<file path="config.mk">
export PLATFORM = asap7
export DESIGN_NAME = fetch_queue_flat
export DESIGN_NICKNAME = d
export VERILOG_FILES = /design/src/rtl/fetch_queue_pkg.sv /design/src/rtl/fetch_queue_if.sv /design/src/rtl/fetch_queue_fifo.sv /design/src/rtl/fetch_queue.sv /design/src/flat_wrapper.sv
export SDC_FILE = /design/constraint.sdc
export NUM_CORES = 1
export LEC_CHECK = 0
export BUFFER_PORTS_ARGS = -buffer_cell BUFx2_ASAP7_75t_R
export CAP_MARGIN = 20
export CORE_UTILIZATION = 40
export CORNER = BC
export CTS_CLUSTER_SIZE = 12
export DETAILED_ROUTE_END_ITERATION = 10
export PLACE_DENSITY = 0.57
export SLEW_MARGIN = 20
export SYNTH_ARGS = -nofsm -noshare
export SYNTH_HDL_FRONTEND = slang
export SYNTH_SLANG_ARGS = --single-unit
</file>
<file path="constraint.sdc">
# times in ps, capacitances in fF
create_clock -name clk -period 268 [get_ports clk]
set_clock_uncertainty 15 [all_clocks]
set_input_delay 13.4 -clock clk [delete_from_list [all_inputs] [get_ports clk]]
set_output_delay 13.4 -clock clk [all_outputs]
set_load 10 [all_outputs]
</file>
<file path="src/rtl/fetch_queue_pkg.sv">
// Shared definitions for the fetch stage: default widths, PC increment and
// the packed {pc, instr} entry layout used by default-width consumers.
package fetch_pkg;

  localparam int ADDR_W_DEF  = 32;
  localparam int INSTR_W_DEF = 32;
  localparam int PC_STEP     = 4;

  typedef struct packed {
    logic [ADDR_W_DEF-1:0]  pc;
    logic [INSTR_W_DEF-1:0] instr;
  } fetch_entry_t;

endpackage

</file>
<file path="src/rtl/fetch_queue_if.sv">
// Bus between the fetch queue and its neighbours: the ProgramCounter and
// instruction memory on the upstream side, decode on the downstream side.
// The slave modport is the fetch queue itself; master is its environment.
interface fetch_queue_if #(
  parameter int ADDR_W  = fetch_pkg::ADDR_W_DEF,
  parameter int INSTR_W = fetch_pkg::INSTR_W_DEF
);

  logic               fetch_en;
  logic [ADDR_W-1:0]  pc;
  logic [INSTR_W-1:0] instruction;
  logic               pc_write;
  logic [ADDR_W-1:0]  next_pc;
  logic               redirect_valid;
  logic [ADDR_W-1:0]  redirect_pc;
  logic               out_valid;
  logic               out_ready;
  logic [ADDR_W-1:0]  out_pc;
  logic [INSTR_W-1:0] out_instr;

  modport slave (
    input  fetch_en, pc, instruction, redirect_valid, redirect_pc, out_ready,
    output pc_write, next_pc, out_valid, out_pc, out_instr
  );

  modport master (
    output fetch_en, pc, instruction, redirect_valid, redirect_pc, out_ready,
    input  pc_write, next_pc, out_valid, out_pc, out_instr
  );

endinterface

</file>
<file path="src/rtl/fetch_queue_fifo.sv">
// Generic circular-buffer FIFO with push, pop and a synchronous flush.
// Flush wins over push and pop. The head reads as zero while empty.
module fetch_fifo #(
  parameter int DEPTH = 4,
  parameter int WIDTH = 64
) (
  input  logic             clk,
  input  logic             reset,
  input  logic             push_i,
  input  logic             pop_i,
  input  logic             flush_i,
  input  logic [WIDTH-1:0] wdata_i,
  output logic             full_o,
  output logic             empty_o,
  output logic [WIDTH-1:0] head_o
);

  localparam int PTR_W = $clog2(DEPTH);
  localparam int CNT_W = $clog2(DEPTH + 1);

  logic [WIDTH-1:0] mem_q [DEPTH];
  logic [PTR_W-1:0] rdPtr_q, rdPtr_d;
  logic [PTR_W-1:0] wrPtr_q, wrPtr_d;
  logic [CNT_W-1:0] count_q, count_d;

  // Next pointers and occupancy; DEPTH is a power of two so pointers wrap naturally.
  always_comb begin
    rdPtr_d = rdPtr_q;
    wrPtr_d = wrPtr_q;
    count_d = count_q;
    if (flush_i) begin
      rdPtr_d = '0;
      wrPtr_d = '0;
      count_d = '0;
    end else begin
      if (push_i) wrPtr_d = wrPtr_q + PTR_W'(1);
      if (pop_i)  rdPtr_d = rdPtr_q + PTR_W'(1);
      if (push_i && !pop_i)      count_d = count_q + CNT_W'(1);
      else if (pop_i && !push_i) count_d = count_q - CNT_W'(1);
    end
  end

  // Pointer and occupancy registers, cleared immediately by reset.
  always_ff @(posedge clk or posedge reset) begin
    if (reset) begin
      rdPtr_q <= '0;
      wrPtr_q <= '0;
      count_q <= '0;
    end else begin
      rdPtr_q <= rdPtr_d;
      wrPtr_q <= wrPtr_d;
      count_q <= count_d;
    end
  end

  // Entry storage; contents only matter while counted, so no reset is needed.
  always_ff @(posedge clk) begin
    if (push_i && !flush_i) mem_q[wrPtr_q] <= wdata_i;
  end

  assign full_o  = (count_q == CNT_W'(DEPTH));
  assign empty_o = (count_q == '0);
  assign head_o  = empty_o ? '0 : mem_q[rdPtr_q];

endmodule

</file>
<file path="src/rtl/fetch_queue.sv">
// Fetch stage: captures {pc, instruction} into a prefetch FIFO, advances the
// ProgramCounter only when an entry is accepted, and flushes on redirect.
// Optional performance counters are enabled with FETCH_QUEUE_PERF_EN.
module fetch_queue
  import fetch_pkg::*;
#(
  parameter int DEPTH   = 4,
  parameter int ADDR_W  = ADDR_W_DEF,
  parameter int INSTR_W = INSTR_W_DEF
) (
  input  logic        clk,
  input  logic        reset,
  fetch_queue_if.slave bus
`ifdef FETCH_QUEUE_PERF_EN
  ,
  output logic [31:0] stall_cycles,
  output logic [15:0] flush_count
`endif
);

  typedef struct packed {
    logic [ADDR_W-1:0]  pc;
    logic [INSTR_W-1:0] instr;
  } entry_t;

  logic   push, pop, full, empty;
  entry_t wrEntry, headEntry;
  logic [1:0] unusedRedirectLsb;

  // Accept/retire decisions; pop depends only on registered occupancy and out_ready.
  always_comb begin
    pop  = !empty && bus.out_ready;
    push = bus.fetch_en && !bus.redirect_valid && (!full || pop);
    wrEntry.pc    = bus.pc;
    wrEntry.instr = bus.instruction;
  end

  fetch_fifo #(
    .DEPTH(DEPTH),
    .WIDTH(ADDR_W + INSTR_W)
  ) u_fifo (
    .clk    (clk),
    .reset  (reset),
    .push_i (push),
    .pop_i  (pop),
    .flush_i(bus.redirect_valid),
    .wdata_i(wrEntry),
    .full_o (full),
    .empty_o(empty),
    .head_o (headEntry)
  );

  // Redirect targets are word-aligned, so the low PC bits are dropped.
  assign unusedRedirectLsb = bus.redirect_pc[1:0];

  assign bus.pc_write  = !reset && (push || bus.redirect_valid);
  assign bus.next_pc   = bus.redirect_valid ? {bus.redirect_pc[ADDR_W-1:2], 2'b00}
                                            : bus.pc + ADDR_W'(PC_STEP);
  assign bus.out_valid = !empty;
  assign bus.out_pc    = headEntry.pc;
  assign bus.out_instr = headEntry.instr;

`ifdef FETCH_QUEUE_PERF_EN
  logic [31:0] stallCycles_q;
  logic [15:0] flushCount_q;

  // Saturating counters for fetch stalls and redirect flushes.
  always_ff @(posedge clk or posedge reset) begin
    if (reset) begin
      stallCycles_q <= '0;
      flushCount_q  <= '0;
    end else begin
      if (bus.fetch_en && !push && !bus.redirect_valid && (stallCycles_q != '1))
        stallCycles_q <= stallCycles_q + 32'd1;
      if (bus.redirect_valid && (flushCount_q != '1))
        flushCount_q <= flushCount_q + 16'd1;
    end
  end

  assign stall_cycles = stallCycles_q;
  assign flush_count  = flushCount_q;
`endif

endmodule

</file>
<file path="src/flat_wrapper.sv">
// flat-port wrapper written by rule: the top's interface ports become plain ports
module fetch_queue_flat import fetch_pkg::*;
#(
  parameter int DEPTH   = 4,
  parameter int ADDR_W  = ADDR_W_DEF,
  parameter int INSTR_W = INSTR_W_DEF
)
  (clk, reset, bus_fetch_en, bus_pc, bus_instruction, bus_redirect_valid, bus_redirect_pc, bus_out_ready, bus_pc_write, bus_next_pc, bus_out_valid, bus_out_pc, bus_out_instr);
  fetch_queue_if #(.ADDR_W(ADDR_W), .INSTR_W(INSTR_W)) bus_i ();
  input  logic clk;
  input  logic reset;
  input wire logic [$bits(bus_i.fetch_en)-1:0] bus_fetch_en;
  input wire logic [$bits(bus_i.pc)-1:0] bus_pc;
  input wire logic [$bits(bus_i.instruction)-1:0] bus_instruction;
  input wire logic [$bits(bus_i.redirect_valid)-1:0] bus_redirect_valid;
  input wire logic [$bits(bus_i.redirect_pc)-1:0] bus_redirect_pc;
  input wire logic [$bits(bus_i.out_ready)-1:0] bus_out_ready;
  output wire logic [$bits(bus_i.pc_write)-1:0] bus_pc_write;
  output wire logic [$bits(bus_i.next_pc)-1:0] bus_next_pc;
  output wire logic [$bits(bus_i.out_valid)-1:0] bus_out_valid;
  output wire logic [$bits(bus_i.out_pc)-1:0] bus_out_pc;
  output wire logic [$bits(bus_i.out_instr)-1:0] bus_out_instr;
  assign bus_i.fetch_en = bus_fetch_en;
  assign bus_i.pc = bus_pc;
  assign bus_i.instruction = bus_instruction;
  assign bus_i.redirect_valid = bus_redirect_valid;
  assign bus_i.redirect_pc = bus_redirect_pc;
  assign bus_i.out_ready = bus_out_ready;
  assign bus_pc_write = bus_i.pc_write;
  assign bus_next_pc = bus_i.next_pc;
  assign bus_out_valid = bus_i.out_valid;
  assign bus_out_pc = bus_i.out_pc;
  assign bus_out_instr = bus_i.out_instr;
  fetch_queue #(.DEPTH(DEPTH), .ADDR_W(ADDR_W), .INSTR_W(INSTR_W)) u_core (.clk(clk), .reset(reset), .bus(bus_i));
endmodule
</file>
==> flow_summary.json, run 1 <==
{
  "ys.flop_type": "DFFHQNx1",
  "setup-violations-final": 93,
  "syn_area_per_cell_sq_um": 0.123,
  "clockBufferDepth": 3,
  "maxSlewViolCount": 0,
  "fmax_mhz": 3490,
  "portBuffers": 196,
  "crit_family": "simple AND/OR/NAND/NOR gates",
  "p_leak_nw": 183,
  "critPathArrivalTime_ps": 330,
  "fin_hold_ws_ps": 3.10,
  "antenna_cells": 0,
  "synth.top_cell.area_share_pct": 34.4,
  "grt_pass1_vias": 17467,
  "layout_common_cells": "BUFx2, DFFHQNx1, INVx1",
  "synth_area_sq_um": 217,
  "cp-start-kind": "flip-flop",
  "multiInputGateArea_sq_um": 113,
  "cp_max_fo": 111,
  "pin_count": 199,
  "dr.pass1.iters": 4,
  "timing.final.ws_setup_ps": -18.2,
  "ir_drop_mv": 6.90,
  "crit_buf_inv": 3,
  "cp.required_ps": 312,
  "start_util_pct": 40.7,
  "n_fill_cell": 2754,
  "postSynth.asyncResetShare_pct": 2.66,
  "yosysTopAreaCell": "DFFHQNx1",
  "end_kind": "flip-flop",
  "finalNetCount": 2300,
  "path_cells": "BUFx3, INVx1, AND4x2, BUFx24, OR5x1, OA21x2",
  "fin_crit_ps": 286,
  "grt_max_degree": 134,
  "outcome": "finished with violations",
  "finalSetupTns_ps": -726,
  "ys_seq_area_share_pct": 35.7,
  "grt_overflow": 0,
  "vias": 19559,
  "clock_sinks": 263,
  "fp.coreArea_sq_um": 533,
  "dp.final_hpwl_um": 3380,
  "cts_buffers": 25,
  "hold_viol_final": 0,
  "track_usage_pct": 11.6,
  "layout-drive-gt1-share_pct": 51.1,
  "rows": 85,
  "htreeDepth": 1,
  "cap_violations": 0,
  "fp.dieH_um": 25.3,
  "syn_inst": 1765,
  "drtAntennaViolNets": 0,
  "synth.distinct_cells": 36,
  "ys.warnings.count": 1,
  "power_density_mw_per_mm2": 20000,
  "slowest_stage": "DFFASRHQNx1",
  "wl_per_cell_um": 2.74,
  "routed_wl_um": 6500,
  "postLayoutCoreUtil_pct": 50.9,
  "worstMarginPinSlew_ps": 218,
  "period_share_pct": 107,
  "grt_pass1_wl_um": 9640,
  "path_class": "flip-flop to flip-flop",
  "seq_area_sq_um": 77.3,
  "final_common_cell": "BUFx2",
  "cts_root_buffer": "BUFx8",
  "ys_ff_latch": 263,
  "slew_headroom_pct": 31.7,
  "rsz0062_at_grt": "true",
  "vias_per_cell": 8.25,
  "synthTopCellsByArea": "DFFHQNx1, OA21x2, OR5x1, OA211x2, NAND2x1",
  "die_area_sq_um": 639,
  "cts_tree": "done",
  "place.gp.congestion": 0.550,
  "clock_latency_ps": 70,
  "clk_pin_slew_worst_paths_ps": 11,
  "violations": "setup timing",
  "die_w_um": 25.3,
  "syn_to_final_growth_pct": 25.1,
  "drt_iter0_drc": 414,
  "drc": 0,
  "max_stage_delay_ps": 48,
  "min-delay-path-class": "input port to flip-flop"
}
[cell usage after synthesis, types with 7 or more instances]
master,number
DFFASRHQNx1,7
AND3x1,12
OA21x2,245
OA211x2,130
OAI21x1,16
OR2x2,8
BUFx3,52
INVx1,251
NAND3x1,7
DFFHQNx1,256
AO21x1,72
AOI21x1,18
BUFx4f,7
AND5x1,74
NAND2x1,139
AND4x2,7
XOR2x2,7
AND4x1,21
OR3x1,8
OA31x2,13
AND2x2,34
BUFx2,153
OR5x1,192
[power by group]
group	switching [mW]	internal [mW]	leakage, nW
logic	0.826	0.895	135
registers	0.211	2.10	40.2
clock network	0.577	0.824	7.85
total	1.61	3.82	183
[area by class of cell]
| type | count | share of cell area, % |
|---|---|---|
| multi-input cells | 1032 | 41.5 |
| inverters | 254 | 4.14 |
| repair buffers | 616 | 21.0 |
| clock buffers | 30 | 2.93 |
| flip-flops and latches | 263 | 28.5 |
| tie cells | 7 | 0.113 |
| well taps | 170 | 1.83 |
[state kept, by name, indices dropped and copies added, names as in the netlist]
name	cells
u_core.u_fifo.mem_q	256
u_core.u_fifo.rdPtr_q	2
u_core.u_fifo.wrPtr_q	2
u_core.u_fifo.count_q	3
[metal layers]
| layer | up-vias | global-route usage [%] | wire, um |
|---|---|---|---|
| M7 | - | 0 | 0 |
| M2 | 10732 | 27.5 | 2400 |
| M3 | 1422 | 23.7 | 3200 |
| M4 | 169 | 2.77 | 735 |
| M5 | 0 | 2.22 | 169 |
| M6 | 0 | 0 | 0 |
| M1 | 7236 | - | - |
[worst reg2reg max path: cells and delay by family (launching register included)]
| kind | cells | stage delay [ps] |
|---|---|---|
| simple gates | 2 | 141 |
| buf+inv | 3 | 54 |
| compound gates | 1 | 16 |
| flops | 1 | 48 |
[through the flow]
step | setup WS [ps] | power (mW) | cells | instance area (sq um)
2_1_floorplan | 45.6 | 3.57 | 1771 | 217
3_3_place_gp | 28.9 | 3.76 | 1973 | 226
3_5_place_dp | 28.6 | 3.77 | 1973 | 226
4_1_cts | -8.95 | 5.39 | 2357 | 267
5_1_grt | -16.4 | 5.57 | 2372 | 271
6_report | -18.2 | 5.43 | 2372 | 271
[timing repair]
item,CTS,global route
endpoints found under the hold margin,270,0
pin swaps,24,14
hold buffers,333,0
gates cloned,13,7
setup buffers,8,7
endpoints found under the setup margin,66,66
resized for setup,219,46
[final timing paths]
| kind | startpoint | cells past startpoint | to | slack [ps] |
|---|---|---|---|---|
| hold reg to reg | u_core.u_fifo.mem_q[2][54]$_DFFE_PP_ | 1 | u_core.u_fifo.mem_q[2][54]$_DFFE_PP_ | 20 |
| setup / recovery | u_core.u_fifo.count_q[2]$_DFFE_PP0P_ | 6 | u_core.u_fifo.mem_q[1][10]$_DFFE_PP_ | -18 |
| hold / removal | bus_pc[1] | 6 | u_core.u_fifo.mem_q[2][33]$_DFFE_PP_ | 3 |
| setup reg to reg | u_core.u_fifo.count_q[2]$_DFFE_PP0P_ | 6 | u_core.u_fifo.mem_q[1][10]$_DFFE_PP_ | -18 |
| max in group asynchronous | reset | 8 | u_core.u_fifo.rdPtr_q[0]$_DFFE_PP0P_ | 207 |
| min in group asynchronous | reset | 8 | u_core.u_fifo.count_q[2]$_DFFE_PP0P_ | 12 |
[kinds of logic after synthesis]
| kind of cell | synth area share, % |
|---|---|
| other cells | 0.0202 |
| flops | 35.7 |
| simple gates | 24.9 |
| buf+inv | 13.0 |
| xor+xnor | 1.13 |
| compound gates | 25.3 |
Note: power is estimated with default switching activity, not from simulation.
==> run 2: changes to the inputs <==
ABC_AREA = 1   (was default)
PLACE_DENSITY = 0.58   (was 0.57)
TNS_END_PERCENT = 1   (was default)
==> flow_summary.json, run 2 <==
{
  "outcome": "finished with violations",
  "violations": "setup timing",
  "place.gp.congestion": 0.531,
  "drt_iter0_drc": 154,
  "max_stage_delay_ps": 50,
  "top_regs": "u_core.u_fifo.mem_q: 256 flops, u_core.u_fifo.count_q: 3 flops",
  "yosysTopAreaCell": "DFFHQNx1",
  "pin_count": 199,
  "postLayoutCoreUtil_pct": 51.5,
  "vias_per_cell": 6.98,
  "rsz0062_at_grt": "true",
  "syn_to_final_growth_pct": 28.1,
  "rows": 81,
  "fin_hold_ws_ps": 2.89,
  "die_area_sq_um": 574,
  "grt_max_degree": 66,
  "ir_drop_mv": 16.0,
  "period_share_pct": 102,
  "ys_ff_latch": 263,
  "synth.top_cell.area_share_pct": 38.7,
  "cp_max_fo": 32,
  "fmax_mhz": 3660,
  "grt_util_m3_pct": 20.2,
  "layout-drive-gt1-share_pct": 47.9,
  "cts_root_buffer": "BUFx8",
  "die_w_um": 24.0,
  "r2r_cells": 10,
  "ys_seq_area_share_pct": 40.1,
  "syn_area_per_cell_sq_um": 0.129,
  "yosysMostFrequentCell": "NAND2x1",
  "slowest_stage": "DFFASRHQNx1",
  "clock_sinks": 263,
  "n_fill_cell": 2466,
  "maxSlewViolCount": 0,
  "synthTopCellsByArea": "DFFHQNx1, NAND2x1, OA21x2, AO21x1, AOI21x1",
  "vias": 15136,
  "dp_slack_ps": 10.6,
  "cp-start-kind": "flip-flop",
  "drc": 0,
  "wl_per_cell_um": 2.24,
  "stdcell_area_sq_um": 247,
  "clk_pin_slew_worst_paths_ps": 10,
  "largest_reg_flops": 256,
  "grt.m2_usage_pct": 23.4,
  "path_class": "flip-flop to output port",
  "dp.final_hpwl_um": 2750,
  "slew_headroom_pct": 65.1,
  "p_leak_nw": 159,
  "antenna_cells": 0,
  "fin_crit_ps": 273,
  "placedInstanceArea_sq_um": 205,
  "path_cells": "INVx3, BUFx10, AO21x1, AO21x1, AOI21x1, BUFx4f",
  "worstMarginPinSlew_ps": 112,
  "synth_area_sq_um": 193,
  "dr.pass1.iters": 4,
  "track_usage_pct": 9.86,
  "portBuffers": 196,
  "top_usage_layer": "M2",
  "clockBufferDepth": 3,
  "whs_path_depth": 6,
  "routed_wl_um": 4850,
  "m3WireLength_um": 2340,
  "final_common_cell": "BUFx2",
  "postSynth.asyncResetShare_pct": 2.66,
  "grt_overflow": 0,
  "ys.flop_type": "DFFHQNx1",
  "ys.warnings.count": 1,
  "place_inst": 1753,
  "fp.coreArea_sq_um": 479,
  "layout_common_cells": "BUFx2, NAND2x1, AO21x1",
  "crit_top_cell": "AO21x1",
  "cts_tree": "done",
  "htreeDepth": 1,
  "synthTopCellsByCount": "NAND2x1, AO21x1, OA21x2, DFFHQNx1, BUFx2",
  "grt_pass1_wl_um": 7430,
  "end_kind": "output port",
  "grtUsagem4_pct": 2.35,
  "cp.required_ps": 240,
  "cts_buffers": 25,
  "finalNetCount": 2102,
  "wl_m4_um": 368,
  "power_density_mw_per_mm2": 35100,
  "synth.distinct_cells": 30,
  "setup-violations-final": 32,
  "cap_violations": 0,
  "timing.final.ws_setup_ps": -5.33,
  "clock_latency_ps": 69,
  "syn_inst": 1490,
  "start_util_pct": 40.2,
  "final_cell_count_no_fill": 2167,
  "min-delay-path-class": "input port to flip-flop",
  "fp.dieH_um": 24.0,
  "critPathArrivalTime_ps": 245,
  "drtAntennaViolNets": 0,
  "hold_viol_final": 0,
  "m2_length_um": 2030,
  "regMostFlops": "u_core.u_fifo.mem_q",
  "grt_pass1_vias": 14151
}
## run 2: cell count changes after synthesis, sizes merged, moves of 19 or more
| cell | previous run | this run |
|---|---|---|
| AND4 | 28 | 3 |
| AND5 | 75 | 0 |
| AO21 | 72 | 280 |
| AOI21 | 18 | 74 |
| BUF | 215 | 138 |
| INV | 254 | 23 |
| NAND2 | 139 | 322 |
| NOR2 | 5 | 50 |
| OA21 | 245 | 264 |
| OA211 | 130 | 0 |
| OR5 | 192 | 0 |
## run 2: final cells by class
cell class | instances | area (sq um) | area share (%)
tie cells | 7 | 0.306 | 0.124
flip-flops and latches | 263 | 77.3 | 31.3
multi-input cells | 1065 | 102 | 41.4
inverters | 23 | 1.09 | 0.443
clock buffers | 31 | 8.02 | 3.25
well taps | 162 | 4.72 | 1.91
repair buffers | 616 | 53.4 | 21.6
## run 2: final timing paths
kind | startpoint | to | slack [ps]
max in group asynchronous | reset | u_core.u_fifo.wrPtr_q[1]$_DFFE_PP0P_ | 210
max reg2reg | u_core.u_fifo.count_q[1]$_DFFE_PP0P_ | u_core.u_fifo.mem_q[1][1]$_DFFE_PP_ | 1
max | u_core.u_fifo.rdPtr_q[0]$_DFFE_PP0P_ | bus_out_pc[26] | -5
min reg2reg | u_core.u_fifo.mem_q[3][14]$_DFFE_PP_ | u_core.u_fifo.mem_q[3][14]$_DFFE_PP_ | 30
min | bus_redirect_valid | u_core.u_fifo.count_q[2]$_DFFE_PP0P_ | 3
min in group asynchronous | reset | u_core.u_fifo.count_q[1]$_DFFE_PP0P_ | 9
## run 2: routing by layer
metal | share of wire, % | vias up
M1 | - | 5986
M2 | 42 | 8367
M3 | 48 | 666
M4 | 7.6 | 117
M5 | 2.5 | 0
M6 | 0 | 0
M7 | 0 | -
## run 2: stage by stage
step | TNS [ps] | power [mW]
2_1_floorplan | 0 | 5.90
4_1_cts | -214 | 8.66
3_3_place_gp | 0 | 6.55
5_1_grt | -567 | 8.91
6_report | -71.1 | 8.67
3_5_place_dp | 0 | 6.55
## run 2: logic make-up (layout without fill, tap and decap cells)
group | count (synthesis) | after routing | share of synthesized area (%)
AOI/OAI and AO/OA | 631 | 631 | 32.0
and+or+nand+nor | 415 | 415 | 19.3
DFF | 263 | 263 | 40.1
buffers and inverters | 161 | 670 | 7.06
xor gates and xnor gates | 19 | 19 | 1.58
other | 1 | 7 | 0.0227
## run 2: repair_timing
action / in CTS / in global routing
pin swaps: 19 / 13
hold endpoints to repair: 270 / 10
endpoints found under the setup margin: 66 / 77
setup buffers: 6 / 1
hold buffers: 362 / 9
gates cloned: 5 / 1
gates resized for setup: 182 / 15
## run 2: report_power, final
| part | internal, mW | switching (mW) |
|---|---|---|
| Combinational | 2.12 | 2.45 |
| Sequential | 2.35 | 0.343 |
| Clock | 0.829 | 0.567 |
| Total | 5.30 | 3.36 |
## run 2: worst max-delay path: cells and delay by family, from the launching register on
| family | cells | cell delay, ps |
|---|---|---|
| compound gates | 3 | 50 |
| buf+inv | 3 | 64 |
| flops | 1 | 50 |
==> run 3: changes to the inputs <==
PLACE_DENSITY = default   (was 0.58)
PLACE_DENSITY_LB_ADDON = 0.2   (was default)
==> flow_summary.json, run 3 (same netlist as run 2, synthesis figures left out) <==
{
  "swShare_pct": 38.7,
  "critPathArrivalTime_ps": 253,
  "place.gp.congestion": 0.549,
  "clock_sinks": 263,
  "cp-start-kind": "flip-flop",
  "p_clk_share_pct": 15.8,
  "r2r_cells": 10,
  "n_fill_cell": 2415,
  "grt_pass1_vias": 14300,
  "path_class": "flip-flop to output port",
  "stdcell_area_sq_um": 247,
  "p_comb_share_pct": 53.1,
  "cap_violations": 0,
  "clock_latency_ps": 69,
  "hold_viol_final": 0,
  "drtAntennaViolNets": 0,
  "track_usage_pct": 9.92,
  "maxSlewViolCount": 0,
  "placedInstanceArea_sq_um": 205,
  "p_seq_share_pct": 31.1,
  "m2_length_um": 2000,
  "min-delay-start": "bus_pc[3]",
  "crit_start": "u_core.u_fifo.rdPtr_q[0]$_DFFE_PP0P_",
  "top_layer": "M5",
  "grt_overflow": 0,
  "slew_headroom_pct": 56.7,
  "cp_max_fo": 17,
  "dr.pass1.iters": 4,
  "wl_m4_um": 410,
  "vias_per_cell": 7.02,
  "clockBufferDepth": 3,
  "m3WireLength_um": 2290,
  "power_density_mw_per_mm2": 35100,
  "top_regs": "u_core.u_fifo.mem_q: 256 flops, u_core.u_fifo.count_q: 3 flops",
  "clk_pin_slew_worst_paths_ps": 10,
  "postLayoutCoreUtil_pct": 51.6,
  "timing.final.ws_setup_ps": -12.9,
  "start_util_pct": 40.2,
  "drt_iter0_drc": 172,
  "fp.coreArea_sq_um": 479,
  "whs_path_depth": 6,
  "finalNetCount": 2102,
  "vias": 15195,
  "power_switching_mw": 3.36,
  "cts_root_buffer": "BUFx8",
  "grt_max_degree": 67,
  "violations": "setup timing",
  "fmax_mhz": 3560,
  "fp.dieH_um": 24.0,
  "final_common_cell": "BUFx2",
  "routed_wl_um": 4820,
  "worstMarginPinSlew_ps": 138,
  "htreeDepth": 1,
  "dp.final_hpwl_um": 2730,
  "p_leak_nw": 160,
  "antenna_cells": 0,
  "fin_crit_ps": 281,
  "die_area_sq_um": 574,
  "multiInputGateArea_sq_um": 102,
  "period_share_pct": 105,
  "largest_reg_flops": 256,
  "seq_area_sq_um": 77.3,
  "rsz0062_at_grt": "true",
  "rr_startpoint": "u_core.u_fifo.count_q[0]$_DFFE_PP0P_",
  "cts_tree": "done",
  "layout-drive-gt1-share_pct": 48.1,
  "finalSetupTns_ps": -208,
  "die_w_um": 24.0,
  "wl_per_cell_um": 2.23,
  "fin_hold_ws_ps": 2.72,
  "regMostFlops": "u_core.u_fifo.mem_q",
  "drc": 0,
  "syn_to_final_growth_pct": 28.3,
  "layout_common_cells": "BUFx2, NAND2x1, AO21x1",
  "grt_pass1_wl_um": 7470,
  "end_kind": "output port",
  "cp.required_ps": 240,
  "rows": 81,
  "portBuffers": 196,
  "internal-power_mw": 5.31,
  "cts_buffers": 25,
  "ir_drop_mv": 20.9,
  "setup-violations-final": 54,
  "pin_count": 199,
  "min-delay-path-class": "input port to flip-flop",
  "outcome": "finished with violations"
}
## run 3: cell types whose count changed in the layout (fill, tap and decap cells not counted), moves of 3 or more
cell	previous run	this run
BUFx2	508	495
BUFx3	22	34
NAND2x1	319	314
NAND2x2	3	8
BUFx12f	4	1
## run 3: worst max-delay path, cell delays in order, from the launching register on
cell	delay, ps
DFFASRHQNx1	52
BUFx6f	25
BUFx24	22
AO21x1	21
AO21x1	18
AOI21x1	9
BUFx3	23
## run 3: through the flow
step / power [mW] / setup slack, ps / instances
after CTS: 8.65 / -6.68 / 2156
after floorplan: 5.90 / 28.6 / 1496
after global routing: 8.92 / -12.5 / 2164
after global placement: 6.56 / 10.2 / 1754
after detailed placement: 6.57 / 8.08 / 1754
final: 8.67 / -12.9 / 2164
## run 3: layout make-up
cell class	instances	area share [%]
multi-input cells	1065	41.4
repair buffers	616	21.7
tie cells	7	0.124
flip-flops and latches	263	31.3
inverters	23	0.454
well taps	162	1.91
clock buffers	28	3.15
## run 3: power groups by stage
stage	Sequential, mW	Combinational, mW	Clock, mW
after floorplan	2.71	3.19	0
after global placement	2.73	3.83	0
after detailed placement	2.74	3.83	0
after CTS	2.69	4.56	1.39
after global routing	2.72	4.76	1.44
final	2.70	4.60	1.37
## run 3: path summary, 6_finish.rpt
check                      slack (ps)                              endpoint
setup reg to reg                   -9  u_core.u_fifo.mem_q[2][39]$_DFFE_PP_
min in group asynchronous           9  u_core.u_fifo.rdPtr_q[0]$_DFFE_PP0P_
max in group asynchronous         210  u_core.u_fifo.wrPtr_q[0]$_DFFE_PP0P_
hold / removal                      3  u_core.u_fifo.mem_q[2][35]$_DFFE_PP_
setup / recovery                  -13                        bus_out_pc[10]
hold reg to reg                    30  u_core.u_fifo.mem_q[2][15]$_DFFE_PP_
## run 3: timing repair
| action | CTS | global route |
|---|---|---|
| hold endpoints to repair | 270 | 5 |
| hold buffers | 360 | 2 |
| resized for setup | 175 | 31 |
| setup buffers | 10 | 4 |
| gates cloned | 4 | 2 |
| endpoints found under the setup margin | 66 | 96 |
| pin swaps | 27 | 16 |
## run 3: routing by layer
metal | vias up | track usage (%)
M4 | 109 | 2.41
M2 | 8392 | 23.9
M6 | 0 | 0
M3 | 711 | 20.0
M5 | 0 | 1.92
M7 | - | 0
M1 | 5983 | -
